==> src/rtl/glitch_pkg.sv <==
// Shared types and default widths for the clock-glitch burst generator.
package glitch_pkg;

    localparam int CNT_W_DEF = 16;
    localparam int NUM_W_DEF = 8;

    typedef enum logic [2:0] {
        ST_IDLE,
        ST_ARMED,
        ST_DELAY,
        ST_GLITCH,
        ST_GAP
    } state_t;

    typedef enum logic [1:0] {
        FORCE_HI = 2'd0,
        FORCE_LO = 2'd1,
        INVERT   = 2'd2
    } mode_t;

    // Encoding 3 is unnamed and behaves as FORCE_HI.
    function automatic logic apply_mode(input logic [1:0] mode, input logic clean);
        logic result;
        case (mode)
            2'(FORCE_LO): result = 1'b0;
            2'(INVERT):   result = ~clean;
            default:      result = 1'b1;
        endcase
        return result;
    endfunction

endpackage

==> src/rtl/glitch_clk_burst_if.sv <==
// Control, configuration and status bundle of the glitch burst generator.
interface glitch_clk_burst_if
    import glitch_pkg::*;
#(
    parameter int CNT_W = CNT_W_DEF,
    parameter int NUM_W = NUM_W_DEF
);
    logic             clean_target_clock;
    logic             trig;
    logic             arm;
    logic             abort;
    logic [CNT_W-1:0] cfg_delay;
    logic [CNT_W-1:0] cfg_width;
    logic [CNT_W-1:0] cfg_gap;
    logic [NUM_W-1:0] cfg_count;
    logic [1:0]       cfg_mode;
    logic             cfg_rearm;
    logic             clk_o;
    logic             busy;
    logic             armed;
    logic             done;

    modport master (
        output clean_target_clock, trig, arm, abort,
        output cfg_delay, cfg_width, cfg_gap, cfg_count, cfg_mode, cfg_rearm,
        input  clk_o, busy, armed, done
    );

    modport slave (
        input  clean_target_clock, trig, arm, abort,
        input  cfg_delay, cfg_width, cfg_gap, cfg_count, cfg_mode, cfg_rearm,
        output clk_o, busy, armed, done
    );

endinterface

==> src/rtl/glitch_timer.sv <==
// Loadable down-counter with zero flag; shared by the DELAY, GLITCH and GAP phases.
module glitch_timer
    import glitch_pkg::*;
#(
    parameter int CNT_W = CNT_W_DEF
) (
    input  logic             clk,
    input  logic             rst,
    input  logic             load,
    input  logic [CNT_W-1:0] load_val,
    output logic             zero
);

    logic [CNT_W-1:0] count;

    always_ff @(posedge clk or posedge rst) begin
        if (rst) begin
            count <= '0;
        end else if (load) begin
            count <= load_val;
        end else if (count != '0) begin
            count <= count - CNT_W'(1);
        end
    end

    assign zero = (count == '0);

endmodule

==> src/rtl/glitch_clk_burst.sv <==
// Triggered clock-glitch burst generator: delay, then count glitches of width
// cycles separated by gap cycles, applied to a clean target clock.
module glitch_clk_burst
    import glitch_pkg::*;
#(
    parameter int CNT_W = CNT_W_DEF,
    parameter int NUM_W = NUM_W_DEF
) (
    input  logic                clk,
    input  logic                rst,
    glitch_clk_burst_if.slave   bus
);

    state_t           state;
    logic             trig_q;
    logic             fire_q;
    logic             glitch_active;
    logic             busy_q;
    logic             armed_q;
    logic             done_q;

    logic [CNT_W-1:0] delay_q;
    logic [CNT_W-1:0] width_q;
    logic [CNT_W-1:0] gap_q;
    logic [NUM_W-1:0] count_q;
    logic [NUM_W-1:0] remaining;
    logic [1:0]       mode_q;
    logic             rearm_q;

    logic             trig_edge;
    logic [CNT_W-1:0] delay_m1;
    logic [CNT_W-1:0] width_m1;
    logic [CNT_W-1:0] gap_m1;
    logic [NUM_W-1:0] count_eff;
    logic             last;
    logic             timer_load;
    logic [CNT_W-1:0] timer_val;
    logic             timer_zero;

    assign trig_edge = bus.trig & ~trig_q;
    assign delay_m1  = delay_q - CNT_W'(1);
    assign width_m1  = (width_q == '0) ? '0 : width_q - CNT_W'(1);
    assign gap_m1    = (gap_q == '0) ? '0 : gap_q - CNT_W'(1);
    assign count_eff = (count_q == '0) ? NUM_W'(1) : count_q;
    assign last      = (remaining <= NUM_W'(1));

    glitch_timer #(.CNT_W(CNT_W)) u_timer (
        .clk      (clk),
        .rst      (rst),
        .load     (timer_load),
        .load_val (timer_val),
        .zero     (timer_zero)
    );

    // The timer is reloaded on every phase entry with the phase length minus one.
    always_comb begin
        timer_load = 1'b0;
        timer_val  = '0;
        case (state)
            ST_ARMED: begin
                if (fire_q) begin
                    timer_load = 1'b1;
                    timer_val  = (delay_q == '0) ? width_m1 : delay_m1;
                end
            end
            ST_DELAY, ST_GAP: begin
                if (timer_zero) begin
                    timer_load = 1'b1;
                    timer_val  = width_m1;
                end
            end
            ST_GLITCH: begin
                if (timer_zero && !last) begin
                    timer_load = 1'b1;
                    timer_val  = gap_m1;
                end
            end
            default: ;
        endcase
    end

    // fire_q registers an accepted trigger edge so the first glitch starts
    // 1+delay cycles after the edge, including the delay==0 case.
    always_ff @(posedge clk or posedge rst) begin
        if (rst) begin
            state         <= ST_IDLE;
            trig_q        <= 1'b0;
            fire_q        <= 1'b0;
            glitch_active <= 1'b0;
            busy_q        <= 1'b0;
            armed_q       <= 1'b0;
            done_q        <= 1'b0;
            delay_q       <= '0;
            width_q       <= '0;
            gap_q         <= '0;
            count_q       <= '0;
            remaining     <= '0;
            mode_q        <= '0;
            rearm_q       <= 1'b0;
        end else begin
            trig_q <= bus.trig;
            done_q <= 1'b0;
            fire_q <= trig_edge && (state == ST_ARMED) && !bus.abort;
            if (bus.abort) begin
                state         <= ST_IDLE;
                fire_q        <= 1'b0;
                glitch_active <= 1'b0;
                busy_q        <= 1'b0;
                armed_q       <= 1'b0;
            end else begin
                case (state)
                    ST_IDLE: begin
                        if (bus.arm) begin
                            delay_q <= bus.cfg_delay;
                            width_q <= bus.cfg_width;
                            gap_q   <= bus.cfg_gap;
                            count_q <= bus.cfg_count;
                            mode_q  <= bus.cfg_mode;
                            rearm_q <= bus.cfg_rearm;
                            state   <= ST_ARMED;
                            armed_q <= 1'b1;
                        end
                    end
                    ST_ARMED: begin
                        if (fire_q) begin
                            remaining <= count_eff;
                            armed_q   <= 1'b0;
                            busy_q    <= 1'b1;
                            if (delay_q == '0) begin
                                state         <= ST_GLITCH;
                                glitch_active <= 1'b1;
                            end else begin
                                state <= ST_DELAY;
                            end
                        end
                    end
                    ST_DELAY, ST_GAP: begin
                        if (timer_zero) begin
                            state         <= ST_GLITCH;
                            glitch_active <= 1'b1;
                        end
                    end
                    ST_GLITCH: begin
                        if (timer_zero) begin
                            glitch_active <= 1'b0;
                            remaining     <= remaining - NUM_W'(1);
                            if (last) begin
                                done_q  <= 1'b1;
                                busy_q  <= 1'b0;
                                armed_q <= rearm_q;
                                state   <= rearm_q ? ST_ARMED : ST_IDLE;
                            end else begin
                                state <= ST_GAP;
                            end
                        end
                    end
                    default: begin
                        state         <= ST_IDLE;
                        glitch_active <= 1'b0;
                        busy_q        <= 1'b0;
                        armed_q       <= 1'b0;
                    end
                endcase
            end
        end
    end

    assign bus.clk_o = glitch_active ? apply_mode(mode_q, bus.clean_target_clock)
                                     : bus.clean_target_clock;
    assign bus.busy  = busy_q;
    assign bus.armed = armed_q;
    assign bus.done  = done_q;

endmodule

==> src/flat_wrapper.sv <==
// flat-port wrapper written by rule: the top's interface ports become plain ports
module glitch_clk_burst_flat import glitch_pkg::*;
#(
    parameter int CNT_W = CNT_W_DEF,
    parameter int NUM_W = NUM_W_DEF
)
  (clk, rst, bus_clean_target_clock, bus_trig, bus_arm, bus_abort, bus_cfg_delay, bus_cfg_width, bus_cfg_gap, bus_cfg_count, bus_cfg_mode, bus_cfg_rearm, bus_clk_o, bus_busy, bus_armed, bus_done);
  glitch_clk_burst_if #(.CNT_W(CNT_W), .NUM_W(NUM_W)) bus_i ();
  input  logic clk;
  input  logic rst;
  input wire logic [$bits(bus_i.clean_target_clock)-1:0] bus_clean_target_clock;
  input wire logic [$bits(bus_i.trig)-1:0] bus_trig;
  input wire logic [$bits(bus_i.arm)-1:0] bus_arm;
  input wire logic [$bits(bus_i.abort)-1:0] bus_abort;
  input wire logic [$bits(bus_i.cfg_delay)-1:0] bus_cfg_delay;
  input wire logic [$bits(bus_i.cfg_width)-1:0] bus_cfg_width;
  input wire logic [$bits(bus_i.cfg_gap)-1:0] bus_cfg_gap;
  input wire logic [$bits(bus_i.cfg_count)-1:0] bus_cfg_count;
  input wire logic [$bits(bus_i.cfg_mode)-1:0] bus_cfg_mode;
  input wire logic [$bits(bus_i.cfg_rearm)-1:0] bus_cfg_rearm;
  output wire logic [$bits(bus_i.clk_o)-1:0] bus_clk_o;
  output wire logic [$bits(bus_i.busy)-1:0] bus_busy;
  output wire logic [$bits(bus_i.armed)-1:0] bus_armed;
  output wire logic [$bits(bus_i.done)-1:0] bus_done;
  assign bus_i.clean_target_clock = bus_clean_target_clock;
  assign bus_i.trig = bus_trig;
  assign bus_i.arm = bus_arm;
  assign bus_i.abort = bus_abort;
  assign bus_i.cfg_delay = bus_cfg_delay;
  assign bus_i.cfg_width = bus_cfg_width;
  assign bus_i.cfg_gap = bus_cfg_gap;
  assign bus_i.cfg_count = bus_cfg_count;
  assign bus_i.cfg_mode = bus_cfg_mode;
  assign bus_i.cfg_rearm = bus_cfg_rearm;
  assign bus_clk_o = bus_i.clk_o;
  assign bus_busy = bus_i.busy;
  assign bus_armed = bus_i.armed;
  assign bus_done = bus_i.done;
  glitch_clk_burst #(.CNT_W(CNT_W), .NUM_W(NUM_W)) u_core (.clk(clk), .rst(rst), .bus(bus_i));
endmodule
==> config.mk <==
export PLATFORM = asap7
export DESIGN_NAME = glitch_clk_burst_flat
export DESIGN_NICKNAME = d
export VERILOG_FILES = /design/src/rtl/glitch_pkg.sv /design/src/rtl/glitch_clk_burst_if.sv /design/src/rtl/glitch_timer.sv /design/src/rtl/glitch_clk_burst.sv /design/src/flat_wrapper.sv
export SDC_FILE = /design/constraint.sdc
export NUM_CORES = 1
export LEC_CHECK = 0
export ABC_AREA = 1
export BUFFER_PORTS_ARGS = -buffer_cell BUFx2_ASAP7_75t_R
export CAP_MARGIN = 30
export CELL_PAD_IN_SITES_DETAIL_PLACEMENT = 0
export CELL_PAD_IN_SITES_GLOBAL_PLACEMENT = 1
export CORE_MARGIN = 1
export CORE_UTILIZATION = 35
export CORNER = TC
export DETAILED_ROUTE_END_ITERATION = 8
export GPL_ROUTABILITY_DRIVEN = 0
export HOLD_SLACK_MARGIN = 6.0
export PLACE_DENSITY_LB_ADDON = 0.1
export SLEW_MARGIN = 20
export SYNTH_ARGS = -nofsm -noshare
export SYNTH_HDL_FRONTEND = slang
export SYNTH_SLANG_ARGS = --single-unit
==> constraint.sdc <==
# times in ps, capacitances in fF
create_clock -name clk -period 411 [get_ports clk]
set_input_delay 20.55 -clock clk [delete_from_list [all_inputs] [get_ports clk]]
set_output_delay 20.55 -clock clk [all_outputs]
set_load 2 [all_outputs]
Word level (Yosys, flattened, before mapping)
Cells that the tools add are included.

word-level totals
  word-level logic and storage cells = 114
  input bits = 65
  output and inout port bits = 4
  register bits = 92

operators by class
  eq/ne operators = 17
  order comparisons = 1
  reduce and logical (&&, ||, !) cells = 22
  bitwise operators = 4
  add/subtract/negate cells = 5
  mux-type cells = 50

operator list
  operator                                                number
  two-way mux 16 bit                                      8
  logical NOT 16 bit                                      4
  subtractor 16 x 1 -> 16 bit (second input constant)     4
  one-hot mux 16 bit (3 select lines)                     1
  two-way mux 1 bit                                       25
  two-way mux 8 bit                                       3
  two-way mux 3 bit                                       6
  one-hot mux 8 bit (2 select lines)                      1
  nonzero test 16 bit                                     1
  inequality test 3 x 2 -> 1 bit (second input constant)  5
  one-hot mux 3 bit (4 select lines)                      1
  AND reduction 4 bit                                     3
  AND reduction 5 bit                                     2
  <= comparator 8 x 1 -> 1 bit (second input constant)    1
  logical NOT 8 bit                                       1
  one-hot mux 1 bit (4 select lines)                      2
  subtractor 8 x 1 -> 8 bit (second input constant)       1
  equality test 3 x 2 -> 1 bit (second input constant)    2
  inequality test 2 x 1 -> 1 bit (second input constant)  3
  one-hot mux 1 bit (3 select lines)                      2
  inequality test 2 bit (second input constant)           2
  nonzero test 2 bit                                      2
  equality test 3 x 1 -> 1 bit (second input constant)    1
  equality test 3 bit (second input constant)             1
  12 further kinds                                        17

Logic depth before layout (Yosys ltp)
Gate-level depths: netlist of the first run.

  word-level depth = 6
  mapped depth = 10

Cells and area by module
Synthesis of the first run repeated with hierarchy kept, for this count alone.

unflattened totals
  cell total of the unflattened synthesis = 719
  area, all modules = 95.397 um^2

modules (own cells, without submodules)
  module            cells an instance  instances  area an instance (um^2)
  glitch_clk_burst  572                1          76.807
  glitch_timer      147                1          18.590

Least setup slack after synthesis of the first run
No wires, ideal clock.

  kind = reg2reg
  from = register u_core.state[2]
  to = register u_core.u_timer.count[1]
  path slack = 53.7 ps
  clock period less this slack = 357.3 ps
  arrival = 334.2 ps
  cell stages (with the launch flop) = 10
  path buffers = 1
  library setup time = 23.2 ps
  cells stage by stage = DFFASRHQNx1 -> INVx4 -> AO21x2 -> AOI21x1 -> AOI21x1 -> OAI21x1 -> INVx6 -> AND2x4 -> BUFx12f -> AOI21x1

on the way
  longest elaborated chain between the ends = 4
  elaborated cells between the ends (all ways) = 9
  those cells by class = eq/ne (4); mux (3); reduce/logical (2)

ends and longest elaborated chain
  what                                                                                       line                     text
  start, declared                                                                            glitch_clk_burst.sv:14   state_t state;
  start signal, assigned                                                                     glitch_clk_burst.sv:151  state <= rearm_q ? ST_ARMED : ST_IDLE;
  equality test 3 x 2 -> 1 bit or equality test 3 bit (tied branches)                        glitch_clk_burst.sv:59   case (state)
  OR reduction 2 bit                                                                         glitch_clk_burst.sv:59
  one-hot mux 16 bit (3 select lines) or one-hot mux 1 bit (3 select lines) (tied branches)  glitch_clk_burst.sv:59
  two-way mux 16 bit or nonzero test 2 bit (tied branches)                                   -
  end signal, assigned                                                                       glitch_timer.sv:20       count <= load_val;
  end signal, assigned                                                                       glitch_timer.sv:22       count <= count - CNT_W'(1);
  end, declared                                                                              glitch_timer.sv:14       logic [CNT_W-1:0] count;

Several ways; a longest one is shown, not always the timed one.
A chain may end at the register's enable or synchronous reset.

Final worst setup path of the first run
  from = register u_core.width_q[0]
  to = register u_core.u_timer.count[11]

on the way
  longest elaborated chain between the ends = 6
  elaborated cells between the ends (all ways) = 8
  those cells by class = add/sub (1); mux (6); reduce/logical (1)

ends and longest elaborated chain
  what                                                               line                     text
  start, declared                                                    glitch_clk_burst.sv:23   logic [CNT_W-1:0] width_q;
  start signal, assigned                                             glitch_clk_burst.sv:115  width_q <= bus.cfg_width;
  subtractor 16 x 1 -> 16 bit or logical NOT 16 bit (tied branches)  glitch_clk_burst.sv:42   assign width_m1 = (width_q == '0) ? '0 : width_q - CNT_W'(1);
  two-way mux 16 bit (*)                                             glitch_clk_burst.sv:42
  two-way mux 16 bit                                                 glitch_clk_burst.sv:63   timer_val = (delay_q == '0) ? width_m1 : delay_m1;
  two-way mux 16 bit                                                 glitch_clk_burst.sv:61   if (fire_q) begin
  one-hot mux 16 bit (3 select lines) (*)                            glitch_clk_burst.sv:59
  two-way mux 16 bit (*)                                             glitch_timer.sv:19       end else if (load) begin

Every way passes the cells marked *; elsewhere a longest branch is shown, timed or not.

==> results_tabular.tex, run 1 <==
\begin{tabular}{lr}
\hline
Metric & Value \\
\hline
\multicolumn{2}{l}{\textbf{Global route}} \\
\quad Total grt overflow & 0 \\
\quad First-pass GRT wire length & 3520 µm \\
\quad Largest net degree at the start of global routing & 67 \\
\quad Overall Global Routing Usage & 8.09\% \\
\quad Number of global-route vias before repair & 6937 \\
\multicolumn{2}{l}{\textbf{Critical path}} \\
\quad Endpoint arrival time on the critical path & 429 ps \\
\quad Data required time at the worst endpoint & 460 ps \\
\quad Highest net fanout along the worst path & 16 \\
\quad Type of the setup path with the least slack & flop to flop \\
\quad Startpoint kind of the worst setup timing path & flop \\
\quad Critical Path Sink Type & flop \\
\multicolumn{2}{l}{\textbf{STA}} \\
\quad Headroom to the max-slew limit & 38.0\% \\
\quad Total of endpoints with negative setup slack in the final report & 0 \\
\quad Post-route minimum period & 380 ps \\
\quad Pins Over Slew Limit & 0 \\
\quad Slew at the pin with the worst max-slew slack & 199 ps \\
\quad Period utilization & 92.4\% \\
\quad Fin Setup TNS & 0 ps \\
\quad Number of hold-slack violations in the final timing report & 0 \\
\quad Worst clock skew & 5.09 ps \\
\quad Worst hold slack across all endpoints & 4.67 ps \\
\quad Unrepaired setup endpoints after global routing & no \\
\quad Maximum clock rate & 2630 MHz \\
\multicolumn{2}{l}{\textbf{Clock network}} \\
\quad Number of cells upsized or downsized after cts & 0 \\
\quad Post-CTS Hold Buffers & 159 \\
\quad Largest buffer count on any clock path & 2 \\
\quad Library cell used as clock root buffer & BUFx4\_ASAP7\_75t\_R \\
\quad Clock buffer count from CTS & 9 \\
\quad Insertion delay of the later-clocked pin in the worst-skew pair & 68 ps \\
\quad Clock transition at the register clock pins on the worst setup and hold paths after CTS & 29 ps \\
\quad Total setup buffers inserted after CTS & 0 \\
\quad Htree depth & 3 \\
\quad TritonCTS clock tree & built \\
\quad Number of sinks on the clock net & 92 \\
\multicolumn{2}{l}{\textbf{Logic synthesis}} \\
\quad Average cell area after synthesis & 0.132 µm² \\
\quad Count of unique library cells instantiated by Yosys & 36 \\
\quad Async set-reset flop share out of synthesis & 100\% \\
\quad Portion of the post-synthesis area used by sequential elements & 37.2\% \\
\quad Flops \& latches, synth & 92 \\
\quad Synth Instances & 709 \\
\quad Syn Std Cell Area & 93.7 µm² \\
\quad Yosys Warn Count & 1 \\
\quad Most common flop cell mapped by yosys & DFFASRHQNx1\_ASAP7\_75t\_R \\
\multicolumn{2}{l}{\textbf{Power and ir drop}} \\
\quad Leakage dissipation & 82.6 nW \\
\quad Comb power frac & 53.9\% \\
\quad Share of power burned in the clock network & 9.4\% \\
\quad Cell Pwr Density & 13500 nW/µm² \\
\quad Psw & 671 µW \\
\quad Switch share & 42.0\% \\
\quad Power share of the sequential group & 36.7\% \\
\quad Int Pwr & 928 µW \\
\quad Worst voltage drop across the vdd grid & 4.44 mV \\
\multicolumn{2}{l}{\textbf{Final layout}} \\
\quad Design Area, Final & 119 µm² \\
\quad Synth-to-layout area growth & 26.5\% \\
\quad Antenna fix cells & 0 \\
\quad Non-filler cells in the finished layout & 1152 \\
\quad Fraction of layout cells with a size suffix above 1 & 37.0\% \\
\quad Combined flip-flop and latch cell area & 34.9 µm² \\
\quad Final Core Density & 44.9\% \\
\quad Layout filler cell count & 1434 \\
\quad Multi-input combinational cell area & 53.5 µm² \\
\quad Count of nets after finishing & 1092 \\
\multicolumn{2}{l}{\textbf{Route}} \\
\quad Total length of routed M3 wires & 1110 µm \\
\quad Vias per cell & 6.29 \\
\quad Total routed wire length on the M2 layer & 952 µm \\
\quad Drt initial violations & 146 \\
\quad DRT antenna net count & 0 \\
\quad Length of the first detailed-routing pass in iterations & 3 \\
\quad Via count & 7247 \\
\quad Aggregate routed wire length & 2230 µm \\
\quad Detail-routed net length per standard cell & 1.93 µm \\
\quad Routed M4 length & 103 µm \\
\quad Post-detailed-route DRC marker count & 0 \\
\multicolumn{2}{l}{\textbf{Floorplanning}} \\
\quad Starting density of the core & 35.5\% \\
\quad Core outline area & 264 µm² \\
\quad Std cell rows & 60 \\
\quad Die Width & 18.4 µm \\
\quad I/O pin total & 69 \\
\quad Die Outline Area & 337 µm² \\
\quad Die Y-Extent & 18.4 µm \\
\multicolumn{2}{l}{\textbf{Place}} \\
\quad Number of placed instances with taps included & 975 \\
\quad Dpl cell area & 105 µm² \\
\quad Detail Placement HPWL & 1660 µm \\
\quad Count of port buffers added during placement & 68 \\
\multicolumn{2}{l}{\textbf{Job}} \\
\quad Maximum Capacitance Violations & 0 \\
\multicolumn{2}{l}{\textbf{Run status}} \\
\quad Status & completed \\
\multicolumn{2}{l}{\textbf{Worst hold path}} \\
\quad Hold crit path type & input pin to asynchronous set/reset pin \\
\hline
\end{tabular}
## through the flow
stage / power, mW / worst slack [ps]
finish: 1.60 / 31.1
global route: 1.67 / 15.9
global placement: 1.38 / 42.0
floorplan: 1.28 / 53.7
detailed placement: 1.39 / 32.2
CTS: 1.61 / 32.1
## worst max-delay path, cell delays in order (launching register included)
cell,delay (ps)
DFFASRHQNx1_ASAP7_75t_R,83
NAND2x1_ASAP7_75t_R,39
NOR2x2_ASAP7_75t_R,34
NAND3x1_ASAP7_75t_R,39
NOR2x1_ASAP7_75t_R,30
NAND2x2_ASAP7_75t_R,53
OAI21x1_ASAP7_75t_R,32
AOI21x1_ASAP7_75t_R,19
NOR2x1_ASAP7_75t_R,16
AOI21x1_ASAP7_75t_R,13
## power groups by stage
stage	combinational (mW)	clock, mW	sequential (mW)
final	0.862	0.150	0.588
after global routing	0.906	0.160	0.599
after CTS	0.864	0.153	0.589
after detailed placement	0.789	0	0.598
after global placement	0.786	0	0.597
after floorplan	0.705	0	0.578
## cells in the mapped netlist (8+ instances only)
cell type,count,area (µm²)
OAI21x1_ASAP7_75t_R,34,3.97
DFFASRHQNx1_ASAP7_75t_R,92,34.9
NAND2x1_ASAP7_75t_R,122,10.7
AOI21x1_ASAP7_75t_R,54,6.30
AND2x2_ASAP7_75t_R,20,1.75
NOR3x1_ASAP7_75t_R,8,1.28
XNOR2x2_ASAP7_75t_R,18,2.89
AND3x1_ASAP7_75t_R,49,4.29
BUFx2_ASAP7_75t_R,24,1.75
XOR2x2_ASAP7_75t_R,14,2.25
OA21x2_ASAP7_75t_R,56,5.72
NOR2x1_ASAP7_75t_R,70,6.12
AO21x1_ASAP7_75t_R,49,4.29
INVx1_ASAP7_75t_R,62,2.71
## final cells by class
cell class | instances | area share (%)
multi-input cells | 523 | 45.1
flip-flops and latches | 92 | 29.4
repair buffers | 243 | 15.2
tie cells | 92 | 3.39
well taps | 120 | 2.95
inverters | 66 | 2.60
clock buffers | 11 | 0.898
clock inverters | 5 | 0.381
## cell usage in the layout (no fill, tap or decap), types with 2 or more instances in the layout
cell type / synthesis / final
BUFx2_ASAP7_75t_R: 24 / 231
NAND2x1_ASAP7_75t_R: 122 / 122
DFFASRHQNx1_ASAP7_75t_R: 92 / 92
TIEHIx1_ASAP7_75t_R: 1 / 92
NOR2x1_ASAP7_75t_R: 70 / 70
INVx1_ASAP7_75t_R: 62 / 61
OA21x2_ASAP7_75t_R: 56 / 56
AOI21x1_ASAP7_75t_R: 54 / 54
AND3x1_ASAP7_75t_R: 49 / 49
AO21x1_ASAP7_75t_R: 49 / 49
OAI21x1_ASAP7_75t_R: 34 / 34
AND2x2_ASAP7_75t_R: 20 / 20
XNOR2x2_ASAP7_75t_R: 18 / 18
XOR2x2_ASAP7_75t_R: 14 / 14
BUFx3_ASAP7_75t_R: 1 / 12
BUFx4_ASAP7_75t_R: 0 / 9
NOR3x1_ASAP7_75t_R: 8 / 8
NAND3x1_ASAP7_75t_R: 6 / 6
AND4x1_ASAP7_75t_R: 4 / 4
INVx4_ASAP7_75t_R: 1 / 4
INVx3_ASAP7_75t_R: 1 / 3
NOR2x2_ASAP7_75t_R: 3 / 3
OR3x1_ASAP7_75t_R: 3 / 3
NAND2x2_ASAP7_75t_R: 2 / 2
INVx6_ASAP7_75t_R: 1 / 2
AOI22x1_ASAP7_75t_R: 2 / 2
AND5x1_ASAP7_75t_R: 2 / 2
BUFx6f_ASAP7_75t_R: 0 / 2
## registers in the layout (all words and copies together), names as in the netlist
register and count:
u_core.bus.armed 1, u_core.bus.busy 1, u_core.rearm_q 1, u_core.u_timer.count 16
u_core.fire_q 1, u_core.mode_q 2, u_core.bus.done 1, u_core.glitch_active 1
u_core.trig_q 1, u_core.gap_q 16, u_core.state 3, u_core.width_q 16
u_core.count_q 8, u_core.remaining 8, u_core.delay_q 16
## metal layers
layer / GRT usage, % / part of all wire [%]
M2: 19.4 / 43
M3: 16.7 / 50
M4: 1.36 / 4.6
M5: 2.02 / 2.4
M6: 0 / 0
M7: 0 / 0
## final timing paths
path	startpoint	endpoint	slack, ps	depth (start not counted)
setup reg to reg	u_core.width_q[0]	u_core.u_timer.count[11]	31	9
max in group asynchronous	rst	u_core.u_timer.count[0]	283	4
hold reg to reg	u_core.trig_q	u_core.fire_q	57	1
setup / recovery	u_core.width_q[0]	u_core.u_timer.count[11]	31	9
min in group clk	bus_abort	u_core.bus.armed	11	5
hold / removal	rst	u_core.count_q[1]	5	3
## logic make-up (layout without fill, tap and decap cells)
| kind of cell | count (synthesis) | in the layout | synth area share [%] |
|---|---|---|---|
| AND/OR/NAND/NOR | 292 | 292 | 29.1 |
| XOR/XNOR | 32 | 32 | 5.48 |
| flip-flops | 92 | 92 | 37.2 |
| buffers and inverters | 93 | 325 | 5.62 |
| other | 1 | 92 | 0.0467 |
| AO/OA/AOI/OAI | 199 | 199 | 22.5 |
Note: power is estimated with default switching activity, not from simulation.
==> inputs of run 2 (changes only) <==
- BUFFER_PORTS_ARGS: -buffer_cell BUFx2_ASAP7_75t_R -> unset
- DONT_BUFFER_PORTS: unset -> 1
==> results_tabular.tex, run 2 (same netlist as run 1, synthesis figures left out) <==
\begin{tabular}{lr}
\hline
Metric & Value \\
\hline
\multicolumn{2}{l}{\textbf{Run status}} \\
\quad Status & completed \\
\multicolumn{2}{l}{\textbf{Clock network}} \\
\quad Clock transition at the register clock pins on the worst setup and hold paths after CTS & 32 ps \\
\quad Largest buffer count on any clock path & 2 \\
\quad Clock buffer count from CTS & 9 \\
\quad Library cell used as clock root buffer & BUFx4\_ASAP7\_75t\_R \\
\quad Insertion delay of the later-clocked pin in the worst-skew pair & 69 ps \\
\quad Total setup buffers inserted after CTS & 0 \\
\quad Htree depth & 3 \\
\quad Number of sinks on the clock net & 92 \\
\quad TritonCTS clock tree & built \\
\multicolumn{2}{l}{\textbf{Floorplanning}} \\
\quad Core outline area & 264 µm² \\
\quad Starting density of the core & 35.5\% \\
\quad Die Width & 18.4 µm \\
\quad I/O pin total & 69 \\
\quad Die Y-Extent & 18.4 µm \\
\quad Die Outline Area & 337 µm² \\
\quad Std cell rows & 60 \\
\multicolumn{2}{l}{\textbf{Place}} \\
\quad Number of placed instances with taps included & 907 \\
\quad Detail Placement HPWL & 1690 µm \\
\quad Count of port buffers added during placement & 0 \\
\multicolumn{2}{l}{\textbf{Final layout}} \\
\quad Count of nets after finishing & 1092 \\
\quad Fraction of layout cells with a size suffix above 1 & 37.0\% \\
\quad Non-filler cells in the finished layout & 1151 \\
\quad Layout filler cell count & 1433 \\
\quad Top library cells by usage in the layout, fill and taps aside & 229 x BUFx2\_ASAP7\_75t\_R, 122 x NAND2x1\_ASAP7\_75t\_R, 92 x DFFASRHQNx1\_ASAP7\_75t\_R, 92 x TIEHIx1\_ASAP7\_75t\_R, 70 x NOR2x1\_ASAP7\_75t\_R \\
\quad Antenna fix cells & 0 \\
\quad Most common library cell in the layout ignoring fill and taps & BUFx2\_ASAP7\_75t\_R \\
\quad Synth-to-layout area growth & 27.0\% \\
\multicolumn{2}{l}{\textbf{STA}} \\
\quad Total of endpoints with negative setup slack in the final report & 0 \\
\quad Number of hold-slack violations in the final timing report & 0 \\
\quad Maximum clock rate & 2670 MHz \\
\quad Worst clock skew & 5.95 ps \\
\quad Pins Over Slew Limit & 0 \\
\quad Fin Setup TNS & 0 ps \\
\quad Unrepaired setup endpoints after global routing & no \\
\quad Period utilization & 91.2\% \\
\quad Post-route minimum period & 375 ps \\
\quad Headroom to the max-slew limit & 55.7\% \\
\quad Slew at the pin with the worst max-slew slack & 142 ps \\
\multicolumn{2}{l}{\textbf{Global route}} \\
\quad GR M2 Demand/Resource & 19.3\% \\
\quad GR Layer Usage M3 & 17.1\% \\
\quad Largest net degree at the start of global routing & 65 \\
\quad M4 global-route usage & 1.55\% \\
\quad Number of global-route vias before repair & 6732 \\
\quad Total grt overflow & 0 \\
\quad First-pass GRT wire length & 3540 µm \\
\quad Overall Global Routing Usage & 8.22\% \\
\quad Highest-utilization routing layer at the global route stage & M2 \\
\multicolumn{2}{l}{\textbf{Critical path}} \\
\quad Critical Path Sink Type & flop \\
\quad Endpoint arrival time on the critical path & 424 ps \\
\quad Highest net fanout along the worst path & 16 \\
\quad Type of the setup path with the least slack & flop to flop \\
\quad Data required time at the worst endpoint & 460 ps \\
\quad Startpoint kind of the worst setup timing path & flop \\
\multicolumn{2}{l}{\textbf{Route}} \\
\quad Length of the first detailed-routing pass in iterations & 3 \\
\quad Via count & 7325 \\
\quad DRT antenna net count & 0 \\
\quad Aggregate routed wire length & 2280 µm \\
\quad Drt initial violations & 158 \\
\quad Post-detailed-route DRC marker count & 0 \\
\quad Vias per cell & 6.36 \\
\quad Detail-routed net length per standard cell & 1.98 µm \\
\multicolumn{2}{l}{\textbf{Job}} \\
\quad Maximum Capacitance Violations & 0 \\
\multicolumn{2}{l}{\textbf{Power and ir drop}} \\
\quad Worst voltage drop across the vdd grid & 3.93 mV \\
\quad Leakage dissipation & 85.1 nW \\
\quad Cell Pwr Density & 13800 nW/µm² \\
\multicolumn{2}{l}{\textbf{Worst hold path}} \\
\quad Hold crit path type & input pin to asynchronous set/reset pin \\
\hline
\end{tabular}
## run 2: layout make-up
| type | count | area [µm²] | area share, % |
|---|---|---|---|
| Clock buffer | 10 | 1.09 | 0.919 |
| Clock inverter | 5 | 0.452 | 0.380 |
| Inverter | 66 | 3.08 | 2.58 |
| Multi-Input combinational cell | 523 | 53.5 | 45.0 |
| Sequential cell | 92 | 34.9 | 29.3 |
| Tap cell | 120 | 3.50 | 2.94 |
| Tie cell | 92 | 4.02 | 3.38 |
| Timing Repair Buffer | 243 | 18.5 | 15.5 |
## run 2: per-layer routing
layer  up-vias  share of wire [%]  routed length [µm]
M1        2865                  -                   -
M2        4121                 41                 940
M3         286                 51                1160
M4          53                5.1                 117
M5           0                2.6                  59
M6           0                  0                   0
M7           -                  0                   0
## run 2: worst max-delay path: stages (launching register included)
cell and delay [ps]:
DFFASRHQNx1_ASAP7_75t_R 80, NAND2x1_ASAP7_75t_R 37, NOR2x2_ASAP7_75t_R 33, NAND3x1_ASAP7_75t_R 38
NOR2x1_ASAP7_75t_R 29, NAND2x2_ASAP7_75t_R 54, OAI21x1_ASAP7_75t_R 33, NAND2x1_ASAP7_75t_R 20
AOI21x1_ASAP7_75t_R 16, AOI21x1_ASAP7_75t_R 13
## run 2: power by group
group | internal (mW) | leakage [nW] | total [mW] | switching, mW
combinational | 0.465 | 66.8 | 0.897 | 0.432
clock | 0.0543 | 1.85 | 0.153 | 0.0986
sequential | 0.439 | 16.4 | 0.592 | 0.153
total | 0.958 | 85.1 | 1.64 | 0.684
## run 2: timing repair
action / in CTS / in global routing
hold buffers: 185 / 44
endpoints found under the hold margin: 135 / 22
gates resized for setup: 0 / 0
## run 2: path summary, 6_finish.rpt
| check | from | end | slack, ps | cells after the start |
|---|---|---|---|---|
| setup / recovery | u_core.width_q[0] | u_core.u_timer.count[10] | 36 | 9 |
| hold / removal | rst | u_core.gap_q[6] | 10 | 5 |
| setup reg to reg | u_core.width_q[0] | u_core.u_timer.count[10] | 36 | 9 |
| hold reg to reg | u_core.trig_q | u_core.fire_q | 74 | 2 |
| max in group asynchronous | rst | u_core.u_timer.count[13] | 330 | 7 |
| min in group clk | bus_abort | u_core.bus.armed | 11 | 5 |
## run 2: per-stage QoR
stage / power [mW] / util [%] / area, µm² / setup WS (ps) / hold slack (ps)
after floorplan: 1.28 / - / 97.7 / 53.7 / 10.2
after global placement: 1.37 / 37.9 / 100 / 43.9 / 10.3
after detailed placement: 1.37 / 38.2 / 101 / 35.5 / 10.3
after CTS: 1.64 / 43.8 / 116 / 37.6 / -15.0
after global routing: 1.71 / 45.1 / 119 / 20.0 / 8.32
final: 1.64 / 45.1 / 119 / 36.1 / 10.0
